$ cat config.mk
export PLATFORM = ihp-sg13g2
export DESIGN_NAME = dtb_trace_capture
export DESIGN_NICKNAME = d
export VERILOG_FILES = /design/src/rtl/dtb_trace_capture.sv
export SDC_FILE = /design/constraint.sdc
export NUM_CORES = 1
export LEC_CHECK = 0
export BUFFER_PORTS_ARGS = -buffer_cell sg13g2_buf_2
export CAP_MARGIN = 30
export CORE_MARGIN = 20
export CORE_UTILIZATION = 62
export CTS_CLUSTER_DIAMETER = 30
export CTS_CLUSTER_SIZE = 5
export DETAILED_ROUTE_END_ITERATION = 10
export PLACE_DENSITY = 0.87
export SLEW_MARGIN = 20
export SYNTH_ARGS = -nofsm -noshare
export SYNTH_HDL_FRONTEND = slang
export SYNTH_SLANG_ARGS = --single-unit
$ cat constraint.sdc
create_clock -name clk -period 2.2 [get_ports clk]
set_input_delay 0.11 -clock clk [delete_from_list [all_inputs] [get_ports clk]]
set_output_delay 0.11 -clock clk [all_outputs]
set_load 0.01 [all_outputs]
$ cat src/rtl/dtb_trace_capture.sv
// dtb_trace_capture: trace-mode BRAM writer; clk/rst, control byte in, trace_i/trg_i samples in, wr_* BRAM port, status_o/event_addr_o/done_o out
module dtb_trace_capture #(
  parameter int TRB_WIDTH      = 32,
  parameter int TRB_DEPTH      = 32,
  parameter int TRB_ADDR_WIDTH = 8,
  parameter int TRB_MAX_TRACES = 16
) (
  input  logic                         clk,
  input  logic                         rst,
  input  logic [7:0]                   control_i,
  input  logic                         control_valid_i,
  input  logic [TRB_MAX_TRACES-1:0]    trace_i,
  input  logic                         trg_i,
  output logic                         wr_en_o,
  output logic [TRB_ADDR_WIDTH-1:0]    wr_addr_o,
  output logic [TRB_WIDTH-1:0]         wr_data_o,
  output logic [7:0]                   status_o,
  output logic [$clog2(TRB_DEPTH)-1:0] event_addr_o,
  output logic                         done_o
);
  localparam int AW  = $clog2(TRB_DEPTH);
  localparam int PW  = $clog2(TRB_WIDTH);
  localparam int CW  = AW + 1;
  localparam int WPD = TRB_DEPTH / 16;
  localparam logic [1:0] IDLE = 2'd0, ARMED = 2'd1, POST = 2'd2, DONE = 2'd3;
  logic [1:0]                state_q, state_d;
  logic [5:0]                cfg_q, cfg_d;
  logic [PW-1:0]             ptr_q, ptr_d, pos_q, pos_d;
  logic [AW-1:0]             addr_q, addr_d, wr_addr_q, wr_addr_d, eaddr_q, eaddr_d;
  logic [TRB_WIDTH-1:0]      sr_q, sr_d, wr_data_q, wr_data_d, merged;
  logic [CW-1:0]             cnt_q, cnt_d, cnt_base, post_n;
  logic                      wr_en_q, wr_en_d, trg_q, trg_d, done_q, done_d;
  logic [PW:0]               sw, ptr_nx;
  logic [7:0]                mask;
  logic [TRB_MAX_TRACES-1:0] smp;
  logic                      cmpl, trig;
  always_comb begin
    state_d   = state_q;
    cfg_d     = cfg_q;
    ptr_d     = ptr_q;
    pos_d     = pos_q;
    addr_d    = addr_q;
    wr_addr_d = wr_addr_q;
    eaddr_d   = eaddr_q;
    sr_d      = sr_q;
    wr_data_d = wr_data_q;
    cnt_d     = cnt_q;
    wr_en_d   = 1'b0;
    trg_d     = trg_q;
    done_d    = done_q;
    sw        = (PW+1)'(1) << cfg_q[5:4];
    mask      = cfg_q[5:4] == 2'd3 ? 8'hFF : cfg_q[5:4] == 2'd2 ? 8'h0F : cfg_q[5:4] == 2'd1 ? 8'h03 : 8'h01;
    smp       = trace_i & TRB_MAX_TRACES'(mask);
    merged    = sr_q | (TRB_WIDTH'(smp) << ptr_q);
    ptr_nx    = {1'b0, ptr_q} + sw;
    cmpl      = ptr_nx == (PW+1)'(TRB_WIDTH);
    trig      = state_q == ARMED && trg_i;
    post_n    = CW'((32'(cfg_q[3:0]) + 1) * WPD);
    // the trigger word itself is the first post word, so it may be the one that completes now
    cnt_base  = trig ? post_n : cnt_q;
    if (control_valid_i) begin
      cfg_d   = control_i[5:0];
      state_d = control_i[7:6] == 2'b00 ? ARMED : IDLE;
      ptr_d   = '0;
      addr_d  = '0;
      sr_d    = '0;
      trg_d   = 1'b0;
      pos_d   = '0;
      eaddr_d = '0;
      done_d  = 1'b0;
    end else if (state_q == ARMED || state_q == POST) begin
      ptr_d     = ptr_nx[PW-1:0];
      sr_d      = cmpl ? '0 : merged;
      wr_en_d   = cmpl;
      wr_addr_d = cmpl ? addr_q : wr_addr_q;
      wr_data_d = cmpl ? merged : wr_data_q;
      addr_d    = cmpl ? addr_q + 1'b1 : addr_q;
      cnt_d     = cmpl ? cnt_base - 1'b1 : cnt_base;
      if (trig) begin
        trg_d   = 1'b1;
        pos_d   = ptr_q;
        eaddr_d = addr_q;
        state_d = POST;
      end
      if ((trig || state_q == POST) && cmpl && cnt_base == CW'(1)) state_d = DONE;
    end else if (state_q == DONE) begin
      done_d = 1'b1;
    end
  end
  always_ff @(posedge clk) begin
    if (rst) begin
      state_q   <= IDLE;
      cfg_q     <= 6'h0F;
      ptr_q     <= '0;
      pos_q     <= '0;
      addr_q    <= '0;
      wr_addr_q <= '0;
      eaddr_q   <= '0;
      sr_q      <= '0;
      wr_data_q <= '0;
      cnt_q     <= '0;
      wr_en_q   <= 1'b0;
      trg_q     <= 1'b0;
      done_q    <= 1'b0;
    end else begin
      state_q   <= state_d;
      cfg_q     <= cfg_d;
      ptr_q     <= ptr_d;
      pos_q     <= pos_d;
      addr_q    <= addr_d;
      wr_addr_q <= wr_addr_d;
      eaddr_q   <= eaddr_d;
      sr_q      <= sr_d;
      wr_data_q <= wr_data_d;
      cnt_q     <= cnt_d;
      wr_en_q   <= wr_en_d;
      trg_q     <= trg_d;
      done_q    <= done_d;
    end
  end
  assign wr_en_o      = wr_en_q;
  assign wr_addr_o    = TRB_ADDR_WIDTH'(wr_addr_q);
  assign wr_data_o    = wr_data_q;
  assign status_o     = {trg_q, 5'(pos_q), 2'b00};
  assign event_addr_o = eaddr_q;
  assign done_o       = done_q;
endmodule

Word level (Yosys, flattened, before mapping)
Index checks and enable logic that the tools add are counted.

Register bits after elaboration: 106. Bits of input ports: 28. Output and inout bits: 55. Word-level logic and storage cells: 58.

$add $sub $neg: 4. Equality and inequality tests: 8. Shifts and indexed selects: 2. Multiplexer cells: 11. Bitwise logic cells: 4. Reductions and logical operators: 16.

Operators by type and width (number): two-way mux 32 bit (1); bitwise OR 32 bit (1); left shift 16 x 5 -> 32 bit (1); bitwise AND 16 x 8 -> 16 bit (1); two-way mux 6 bit (2); two-way mux 2 bit (5); AND reduction 2 bit (5); equality test 2 bit, second input constant (4); two-way mux 8 bit (1); adder 5 x 6 -> 6 bit (1); equality test 6 x 1 -> 1 bit, second input constant (1); equality test 6 bit, second input constant (1); left shift 1 x 2 -> 6 bit, first input constant (1); subtractor 6 x 1 -> 6 bit, second input constant (1); adder 4 x 1 -> 5 bit, second input constant (1); adder 5 x 1 -> 5 bit, second input constant (1); equality test 2 x 1 -> 1 bit, second input constant (2); two-way mux 4 bit (1); logical AND 1 bit (3); AND reduction 3 bit (1); nonzero test 3 bit (1); OR reduction 3 bit (1); logical NOT 2 bit (1); logical OR 1 bit (2); other kinds (4) (5).

Logic depth before layout (Yosys ltp)
Gate-level depths: netlist (run 1).

Word-level depth: 8. Gate-level depth with buffers: 11. Mapped depth without buffers: 6.

Worst setup path before layout (run 1)
OpenSTA, ideal clock, no wires.

Kind: reg-to-reg. Start: reg ptr_q[2]. End: reg wr_data_q[0], in the netlist wr_data_o[0]. Setup time: 0.127 ns. Arrival: 1.182 ns. Data required time: 2.073 ns. Path slack: 0.891 ns. Cell stages (with the launch flop): 12. Buffers on the path: 5. Clock period less this slack: 1.309 ns. Cell sequence: dfrbpq_1 > buf_16 > and2_1 > buf_4 > a221oi_1 > or3_1 > buf_8 > nor2_2 > buf_8 > buf_8 > nor2_1 > nor3_2.

Word-level cells in the longest chain between the ends: 3. Elaborated cells between the ends (all ways): 5. Classes of those cells: add/sub (1); eq/ne (1); shift (1); bitwise (1); reduce/logical (1).

Ends and longest elaborated chain: start: declaration (RTL line 28) `logic [PW-1:0] ptr_q, ptr_d, pos_q, pos_d;`; start signal: assignment (RTL line 108) `ptr_q <= ptr_d;`; adder 5 x 6 -> 6 bit (RTL line 55) `ptr_nx = {1'b0, ptr_q} + sw;`; equality test 6 bit (RTL line 56) `cmpl = ptr_nx == (PW+1)'(TRB_WIDTH);`; AND reduction 3 bit (no line); end signal: assignment (RTL line 114) `wr_data_q <= wr_data_d;`; end: declaration (RTL line 30) `logic [TRB_WIDTH-1:0] sr_q, sr_d, wr_data_q, wr_data_d, merged;`.

Parallel ways exist; a longest one is shown, timed or not. A chain may end at the register's enable or synchronous reset.

Final worst setup path (run 1)
Start: reg cfg_q[4]. End: reg wr_data_q[16], in the netlist wr_data_o[16].

Word-level cells in the longest chain between the ends: 7. Elaborated cells between the ends (all ways): 13. Classes of those cells: add/sub (1); eq/ne (4); shift (2); mux (3); bitwise (2); reduce/logical (1).

Ends and longest elaborated chain: start: declaration (RTL line 27) `logic [5:0] cfg_q, cfg_d;`; start signal: assignment (RTL line 107) `cfg_q <= cfg_d;`; equality test 2 x 1 -> 1 bit (RTL line 52) `mask = cfg_q[5:4] == 2'd3 ? 8'hFF : cfg_q[5:4] == 2'd2 ? 8'h0F : cfg_q[5:4] == 2'd1 ? 8'h03 : 8'h01;`; two-way mux 2 bit (RTL line 52); two-way mux 4 bit (RTL line 52); two-way mux 8 bit (RTL line 52); bitwise AND 16 x 8 -> 16 bit (RTL line 53) `smp = trace_i & TRB_MAX_TRACES'(mask);`; left shift 16 x 5 -> 32 bit (RTL line 54) `merged = sr_q | (TRB_WIDTH'(smp) << ptr_q);`; bitwise OR 32 bit (RTL line 54).

Parallel ways exist; a longest one is shown, timed or not.

==> results of run 1 <==
==> per-stage QoR <==
| stage | hold WS (ns) | power [mW] | cell area, sq um |
|---|---|---|---|
| finish | 0.0271 | 3.81 | 11900 |
| global route | 0.0155 | 3.90 | 11900 |
| CTS | 0.0103 | 3.82 | 11900 |
| detailed placement | 0.276 | 2.81 | 11300 |
| global placement | 0.272 | 2.80 | 11300 |
| floorplan | 0.216 | 2.77 | 11100 |
==> worst max-delay path, cell delays in order (launching register included) <==
cell and delay (ns):
dfrbpq_1 0.24, buf_1 0.19, nor2b_1 0.14, a221oi_1 0.15, or3_1 0.27, nor2_2 0.20
buf_2 0.19, buf_1 0.15, nor2_1 0.06, nor3_1 0.10
==> logic make-up after synthesis <==
family	count (synthesis)	synth area share, %
buffers and inverters	72	7.99
and+or+nand+nor	263	21.5
DFF	106	50.5
other	2	0.141
AOI/OAI and AO/OA	159	15.2
xor gates and xnor gates	18	2.54
muxes	11	2.13
==> cells in the mapped netlist, drive strengths merged <==
cell type / count / area, sq um
dfrbpq: 106 / 5190
nand2: 92 / 675
a21oi: 88 / 798
nor2: 71 / 526
buf: 56 / 733
o21ai: 43 / 390
and2: 23 / 209
a221oi: 16 / 232
inv: 16 / 88.9
nand3: 16 / 145
nor3: 16 / 196
nand2b: 14 / 132
nor2b: 13 / 118
xnor2: 11 / 160
mux2: 10 / 181
a22oi: 7 / 75.9
xor2: 7 / 102
a21o: 5 / 63.5
nand4: 4 / 43.5
and3: 3 / 38.1
nand3b: 3 / 38.1
or2: 3 / 27.2
or3: 2 / 25.4
or4: 2 / 29.0
mux4: 1 / 38.1
nor4: 1 / 10.9
tiehi: 1 / 7.26
tielo: 1 / 7.26
==> final timing paths <==
check                  endpoint          from  depth (start not counted)  slack (ns)
setup / recovery  wr_data_o[16]      cfg_q[4]                          9        0.37
hold / removal       state_q[0]  control_i[6]                          4        0.03
setup reg to reg  wr_data_o[16]      cfg_q[4]                          9        0.37
hold reg to reg         sr_q[6]       sr_q[6]                          2        0.29
==> metal layers <==
metal / GRT usage, % / vias to the layer above
Metal5: 0 / -
Metal4: 0.129 / 2
Metal3: 14.0 / 190
Metal2: 25.6 / 2277
Metal1: - / 2497
==> timing repair <==
| item | 4_1_cts | 5_1_grt |
|---|---|---|
| setup buffers | 0 | 0 |
| gates resized for setup | 0 | 0 |
| endpoints found under the hold margin | 6 | 0 |
| hold buffers | 6 | 0 |
==> power by group through the flow <==
| stage | combinational, mW | clock [mW] | sequential (mW) |
|---|---|---|---|
| 3_5_place_dp | 0.157 | 0 | 2.65 |
| 6_report | 0.174 | 1.01 | 2.62 |
| 3_3_place_gp | 0.151 | 0 | 2.65 |
| 5_1_grt | 0.193 | 1.09 | 2.62 |
| 4_1_cts | 0.166 | 1.03 | 2.62 |
| 2_1_floorplan | 0.126 | 0 | 2.65 |
==> final cells by class <==
cell class                      instances  area [sq um]
Clock buffer                           17           392
Timing Repair Buffer                  125          1090
Multi-Input combinational cell        451          4250
Tie cell                              111           806
Clock inverter                          6          32.7
Inverter                               16          88.9
Fill cell                             715          4130
Sequential cell                       106          5190
==> sequential cells by signal, summed over array words and instances (netlist names) <==
signal	flops
cfg_q	6
wr_en_o	1
done_o	1
state_q	2
sr_q	32
event_addr_o	5
addr_q	5
wr_addr_q	5
pos_q	5
ptr_q	5
cnt_q	6
wr_data_o	32
trg_q	1
==> placed cells by master (no fill, tap or decap), types with 3 or more instances in the layout <==
master         netlist  routed
nor2_2               3       3
buf_1               28      48
xor2_1               7       7
nand2b_1            13      13
a22oi_1              7       7
buf_8                7      16
tiehi                1     106
nor2_1              68      68
tielo                1       5
nand4_1              4       4
a21o_1               5       5
a221oi_1            16      16
nand3b_1             3       3
dfrbpq_1           106     106
nand3_1             16      16
and2_1              23      23
nor3_2               7       7
mux2_1              10      10
a21oi_1             88      88
nor3_1               9       9
xnor2_1             11      11
inv_1               15      21
o21ai_1             43      43
nor2b_1             13      13
and3_1               3       3
nand2_1             90      90
or2_1                3       3
buf_2                6      71
dlygate4sd3_1        0       6
==> results.yml, run 1 <==
global_route:
  grt_pass1_wl_microns: 31800
  grt_overflow: 0
  grtUsageTotal_pct: 9.56
  grt_max_degree: 17
  antenna_found_initial: 0
  first_global_vias: 4928
outcome:
  outcome: "finished, violations left"
  failed_checks: "max-fanout violations"
clock_tree:
  clockRootBuffer: "buf_4"
  cts_buffer_depth: 2
  cts_tree: "built"
  clock_latency_ns: 0.34
  cts.reportedPaths.clkPinSlew_ns: 0.04
  cts_buffers: 17
  clock_sinks: 106
  htreeDepth: 4
timing:
  drv_slew: 0
  finalSetupViolCount: 0
  fin_skew_ns: 0.00446
  slew_headroom_pct: 83.6
  setup_ws_ns: 0.375
  finalCritPeriodShare_pct: 83.0
  tightest_slew_ns: 0.412
  tns_ns: 0
  rsz0062_at_grt: "false"
  max_freq_mhz: 548
  hold_viol: 0
  drv_fanout: 1
  post-route-min-period_ns: 1.83
synth:
  ys_seq_area_share_pct: 50.5
  syn_inst: 631
  synth_area_per_cell_sq_um: 16.3
  syn_area_sq_mm: 0.0103
  yosysWarnings: 1
  synth.distinct_cells: 37
  synth_seq_cells: 106
setup_path:
  startpoint_type: "register"
  critical_path.max_fanout: 8
  crit_required_ns: 2.40
  endpoint_kind: "register"
  worstPathArrival_ns: 2.03
  crit_type: "register to register"
detailed_routing:
  metal2Wirelength_microns: 10700
  routed-wl-metal4_microns: 945
  drt-wirelength-per-cell_microns: 23.9
  drc_errors: 0
  metal3_wirelength_microns: 8200
  antenna_left: 0
  viasPerCell: 5.97
  drtIter0Drc: 340
  wl_microns: 19900
  top_layer: "Metal5"
  vias: 4966
  dr.pass1.iters: 4
placed_design:
  place_inst: 803
  pre_cts_slack_ns: 0.420
  place_congestion: 0.543
  hpwl_microns: 15600
  port_buffers: 69
run:
  max_cap_violations: 0
layout:
  num_antenna_cells: 0
  area_growth_pct: 15.3
  instances_no_fill: 832
  layout-drive-gt1-share_pct: 12.3
  final_nets: 856
  final_util_pct: 74.2
power_and_ir_drop:
  power_switching_mw: 0.584
  p_sw_share_pct: 15.3
  pwr_density_cell_mw_per_mm2: 321
  leakage_nw: 319
  p_int_mw: 3.23
  seqPwrFrac_pct: 68.8
  p_comb_share_pct: 4.6
  clkPwrFrac_pct: 26.6
  irDropWorstVdd_mv: 11.7
floorplan:
  core_sq_mm: 0.0160
  die_area_sq_mm: 0.0285
  start_util_pct: 64.3
  io_pins: 83
  tap_cells: 0
  chipWidth_microns: 169
  rows: 33
  dieHeight_microns: 169
worst_hold_path:
  hold_class: "input pin to register"
(Power assumes the default switching activity.)
==> inputs of run 2 (changes only) <==
--- a/config.mk
+++ b/config.mk
@@ -8,11 +8,11 @@
 export BUFFER_PORTS_ARGS = -buffer_cell sg13g2_buf_2
 export CAP_MARGIN = 30
 export CORE_MARGIN = 20
-export CORE_UTILIZATION = 62
+export CORE_UTILIZATION = 58
 export CTS_CLUSTER_DIAMETER = 30
 export CTS_CLUSTER_SIZE = 5
 export DETAILED_ROUTE_END_ITERATION = 10
-export PLACE_DENSITY = 0.87
+export PLACE_DENSITY = 0.82
 export SLEW_MARGIN = 20
 export SYNTH_ARGS = -nofsm -noshare
 export SYNTH_HDL_FRONTEND = slang
==> constraint.sdc (replaced) <==
create_clock -name clk -period 1.9 [get_ports clk]
set_input_delay 0.095 -clock clk [delete_from_list [all_inputs] [get_ports clk]]
set_output_delay 0.095 -clock clk [all_outputs]
set_load 0.01 [all_outputs]
==> run 2 against run 1 <==
Die area rose by 5.2%. The flow still finishes with violations (max-fanout violations). Fmax rose by 9.5%. Critical path type unchanged. Sequential share of layout area fell by 0.29 points. Non-clock buffer count rose by 6. Clock skew barely moved. First-iteration DRC count fell by 10%.
==> results.yml, run 2 (same netlist as run 1, synthesis figures left out) <==
global_route:
  antenna_found_initial: 0
  grt_pass1_wl_microns: 30700
  grtUsageTotal_pct: 8.75
  grt_max_degree: 17
  first_global_vias: 4767
  grt_overflow: 0
clock_tree:
  clock_sinks: 106
  cts.reportedPaths.clkPinSlew_ns: 0.04
  cts_buffers: 17
  post_cts_resize_count: 0
  hold_buffers: 9
  clockRootBuffer: "buf_4"
  cts_tree: "built"
  clock_latency_ns: 0.34
  htreeDepth: 4
  cts_buffer_depth: 2
  postCtsSetupBuffers: 0
run:
  max_cap_violations: 0
layout:
  area_growth_pct: 16.1
  final_cell_mix: "dfrbpq_1, tiehi, nand2_1"
  seqCellArea_sq_mm: 0.00519
  layout-drive-gt1-share_pct: 12.3
  num_antenna_cells: 0
  n_fill_cell: 819
  multi_input_area_sq_mm: 0.00425
  final_util_pct: 69.8
  final_nets: 862
timing:
  rsz0062_at_grt: "false"
  finalCritPeriodShare_pct: 87.7
  max_freq_mhz: 600
  worst_hold_slack_ns: 0.0755
  post-route-min-period_ns: 1.67
  finalSetupViolCount: 0
  drv_fanout: 1
  drv_slew: 0
  hold_viol: 0
  slew_headroom_pct: 86.5
  fin_skew_ns: 0.00416
  tightest_slew_ns: 0.340
  tns_ns: 0
setup_path:
  startpoint_type: "register"
  worstPathArrival_ns: 1.88
  critical_path.max_fanout: 8
  endpoint_kind: "register"
  crit_type: "register to register"
  crit_required_ns: 2.11
detailed_routing:
  drt-wirelength-per-cell_microns: 23.2
  wl_microns: 19400
  viasPerCell: 5.74
  drc_errors: 0
  drtIter0Drc: 305
  dr.pass1.iters: 4
  vias: 4812
  antenna_left: 0
floorplan:
  core_sq_mm: 0.0171
  dieHeight_microns: 173
  tap_cells: 0
  rows: 34
  die_area_sq_mm: 0.0300
  start_util_pct: 60.2
  io_pins: 83
  chipWidth_microns: 173
placed_design:
  place_congestion: 0.550
  hpwl_microns: 15400
  port_buffers: 69
power_and_ir_drop:
  pwr_density_cell_mw_per_mm2: 371
  irDropWorstVdd_mv: 6.14
  leakage_nw: 381
outcome:
  failed_checks: "max-fanout violations"
  outcome: "finished, violations left"
worst_hold_path:
  hold_class: "input pin to register"
==> run 2: worst paths after layout <==
path	from	endpoint	slack [ns]	cells past startpoint
max	cfg_q[4]	wr_data_o[21]	0.23	9
min	control_valid_i	cfg_q[3]	0.08	3
max reg2reg	cfg_q[4]	wr_data_o[21]	0.23	9
min reg2reg	sr_q[28]	sr_q[28]	0.28	2
==> run 2: cell type report <==
cell class,count,share of cell area (%)
Clock buffer,17,3.28
Clock inverter,6,0.274
Inverter,16,0.745
Multi-Input combinational cell,451,35.6
Sequential cell,106,43.5
Tie cell,111,6.75
Timing Repair Buffer,131,9.79
==> run 2: report_power, final <==
part	internal, mW	switching [mW]
combinational	0.0693	0.133
clock	0.646	0.538
sequential	3.03	0.0127
total	3.74	0.683
==> run 2: worst max-delay path, stage by stage (launching register included) <==
cell and delay, ns:
dfrbpq_1 0.22, buf_1 0.16, nor2_1 0.11, a21oi_1 0.17, or3_1 0.26, nor2_2 0.10, buf_2 0.15, buf_1 0.16
buf_1 0.12, a21oi_1 0.07
==> run 2: metal layers <==
| metal | routed length [microns] | up-vias | GRT usage [%] |
|---|---|---|---|
| Metal1 | - | 2510 | - |
| Metal2 | 10300 | 2175 | 22.7 |
| Metal3 | 8330 | 127 | 13.3 |
| Metal4 | 785 | 0 | 0.135 |
| Metal5 | 0 | - | 0 |
==> run 2: per-stage QoR <==
step,cells,power [mW],cell area (sq um),setup slack (ns)
finish,838,4.42,11900,0.234
global route,838,4.55,11900,0.142
detailed placement,806,3.25,11400,0.319
floorplan,740,3.21,11100,0.591
global placement,806,3.25,11400,0.368
CTS,838,4.44,11900,0.270
==> inputs of run 3 (changes only) <==
--- a/config.mk
+++ b/config.mk
@@ -12,6 +12,7 @@
 export CTS_CLUSTER_DIAMETER = 30
 export CTS_CLUSTER_SIZE = 5
 export DETAILED_ROUTE_END_ITERATION = 10
+export HOLD_SLACK_MARGIN = 0.12
 export PLACE_DENSITY = 0.82
 export SLEW_MARGIN = 20
 export SYNTH_ARGS = -nofsm -noshare
==> run 3 against run 2 <==
Power up 0.16%. Flip-flop and latch count unchanged. Non-clock buffer count up 3. Register-to-register slack about the same. Count of clock-buffer cells in the layout unchanged. Largest power group unchanged. Wire length up 0.53%. Die area unchanged. Combinational power up 2%. The run still ends with max-fanout violations unresolved.
==> results.yml, run 3 (same netlist as run 1, synthesis figures left out) <==
layout:
  final_cell_mix: "dfrbpq_1, tiehi, nand2_1"
  num_antenna_cells: 0
  area_growth_pct: 16.5
  final_util_pct: 70.1
  instances_no_fill: 841
  n_fill_cell: 813
  final_nets: 865
  layout-drive-gt1-share_pct: 12.2
clock_tree:
  clock_sinks: 106
  post_cts_resize_count: 0
  clock_latency_ns: 0.34
  cts_tree: "built"
  htreeDepth: 4
  cts_buffer_depth: 2
  cts.reportedPaths.clkPinSlew_ns: 0.04
  cts_buffers: 17
  clockRootBuffer: "buf_4"
timing:
  tns_ns: 0
  rsz0062_at_grt: "false"
  post-route-min-period_ns: 1.66
  finalCritPeriodShare_pct: 87.3
  slew_headroom_pct: 86.5
  drv_fanout: 1
  drv_slew: 0
  hold_viol: 0
  fin_skew_ns: 0.00340
  tightest_slew_ns: 0.339
  finalSetupViolCount: 0
  max_freq_mhz: 603
global_route:
  antenna_found_initial: 0
  grt_pass1_wl_microns: 30900
  grt_max_degree: 17
  first_global_vias: 4795
  grt_overflow: 0
  grtUsageTotal_pct: 8.80
setup_path:
  cp_top_family: "buffers and inverters"
  critical_path.max_fanout: 8
  critPathMostFrequentCell: "buf_1"
  crit_path_top_delay_cell: "or3_1"
  crit_type: "register to register"
  crit_required_ns: 2.11
  worstPathArrival_ns: 1.87
  cp_slowest_stage_delay_ns: 0.26
  r2r_setup_slack_ns: 0.24
  startpoint_type: "register"
  endpoint_kind: "register"
  path_buf_inv: 4
  crit_chain: "buf_1 > nor2_1 > a21oi_1 > or3_1 > nor2_2 > buf_2 > buf_1 > buf_1 > a21oi_1"
placed_design:
  hpwl_microns: 15400
  place_congestion: 0.550
  place_inst: 806
  port_buffers: 69
floorplan:
  rows: 34
  tap_cells: 0
  io_pins: 83
  start_util_pct: 60.2
  dieHeight_microns: 173
  chipWidth_microns: 173
  core_sq_mm: 0.0171
  die_area_sq_mm: 0.0300
detailed_routing:
  drtIter0Drc: 318
  antenna_left: 0
  drt-wirelength-per-cell_microns: 23.2
  viasPerCell: 5.75
  wl_microns: 19500
  drc_errors: 0
  vias: 4832
  dr.pass1.iters: 4
worst_hold_path:
  hold_class: "input pin to register"
run:
  max_cap_violations: 0
outcome:
  outcome: "finished, violations left"
  failed_checks: "max-fanout violations"
power_and_ir_drop:
  irDropWorstVdd_mv: 6.15
  pwr_density_cell_mw_per_mm2: 370
  leakage_nw: 380
run 3: final timing paths:
| check | startpoint | to | cells after the start |
|---|---|---|---|
| max reg2reg | cfg_q[4] | wr_data_o[21] | 9 |
| max | cfg_q[4] | wr_data_o[21] | 9 |
| min | trace_i[0] | sr_q[0] | 5 |
| min reg2reg | sr_q[7] | sr_q[7] | 2 |
run 3: final cells by class:
class	instances	area (sq um)	share of cell area, %
Sequential cell	106	5190	43.3
Clock inverter	6	32.7	0.273
Clock buffer	17	392	3.27
Tie cell	111	806	6.72
Timing Repair Buffer	134	1220	10.2
Multi-Input combinational cell	451	4250	35.5
Inverter	16	88.9	0.742
run 3: metrics by stage:
stage / power [mW] / area (sq um) / hold WS, ns / setup WS (ns)
after floorplan: 3.21 / 11100 / 0.201 / 0.591
after global routing: 4.55 / 12000 / 0.229 / 0.142
final: 4.43 / 12000 / 0.237 / 0.241
after detailed placement: 3.25 / 11400 / 0.274 / 0.319
after global placement: 3.25 / 11400 / 0.271 / 0.368
after CTS: 4.44 / 12000 / 0.226 / 0.270
run 3: power by group:
| part | internal (mW) | switching [mW] |
|---|---|---|
| clock | 0.646 | 0.541 |
| combinational | 0.0730 | 0.133 |
| sequential | 3.03 | 0.0126 |
| total | 3.74 | 0.687 |
run 3: worst reg2reg max path, delay by kind of cell, from the launching register on:
kind	cells	stage delay, ns
AO/OA/AOI/OAI	2	0.24
flip-flops	1	0.22
buffers and inverters	4	0.60
AND/OR/NAND/NOR	3	0.47
run 3: layer usage:
| layer | vias to the layer above | global-route usage, % | routed length, microns |
|---|---|---|---|
| Metal5 | - | 0 | 0 |
| Metal4 | 0 | 0.135 | 626 |
| Metal3 | 111 | 13.4 | 8330 |
| Metal2 | 2204 | 22.8 | 10600 |
| Metal1 | 2517 | - | - |
run 3: what timing repair did:
item                      4_1_cts  5_1_grt
setup buffers                   0        0
hold endpoints to repair       16        0
hold buffers                   12        0
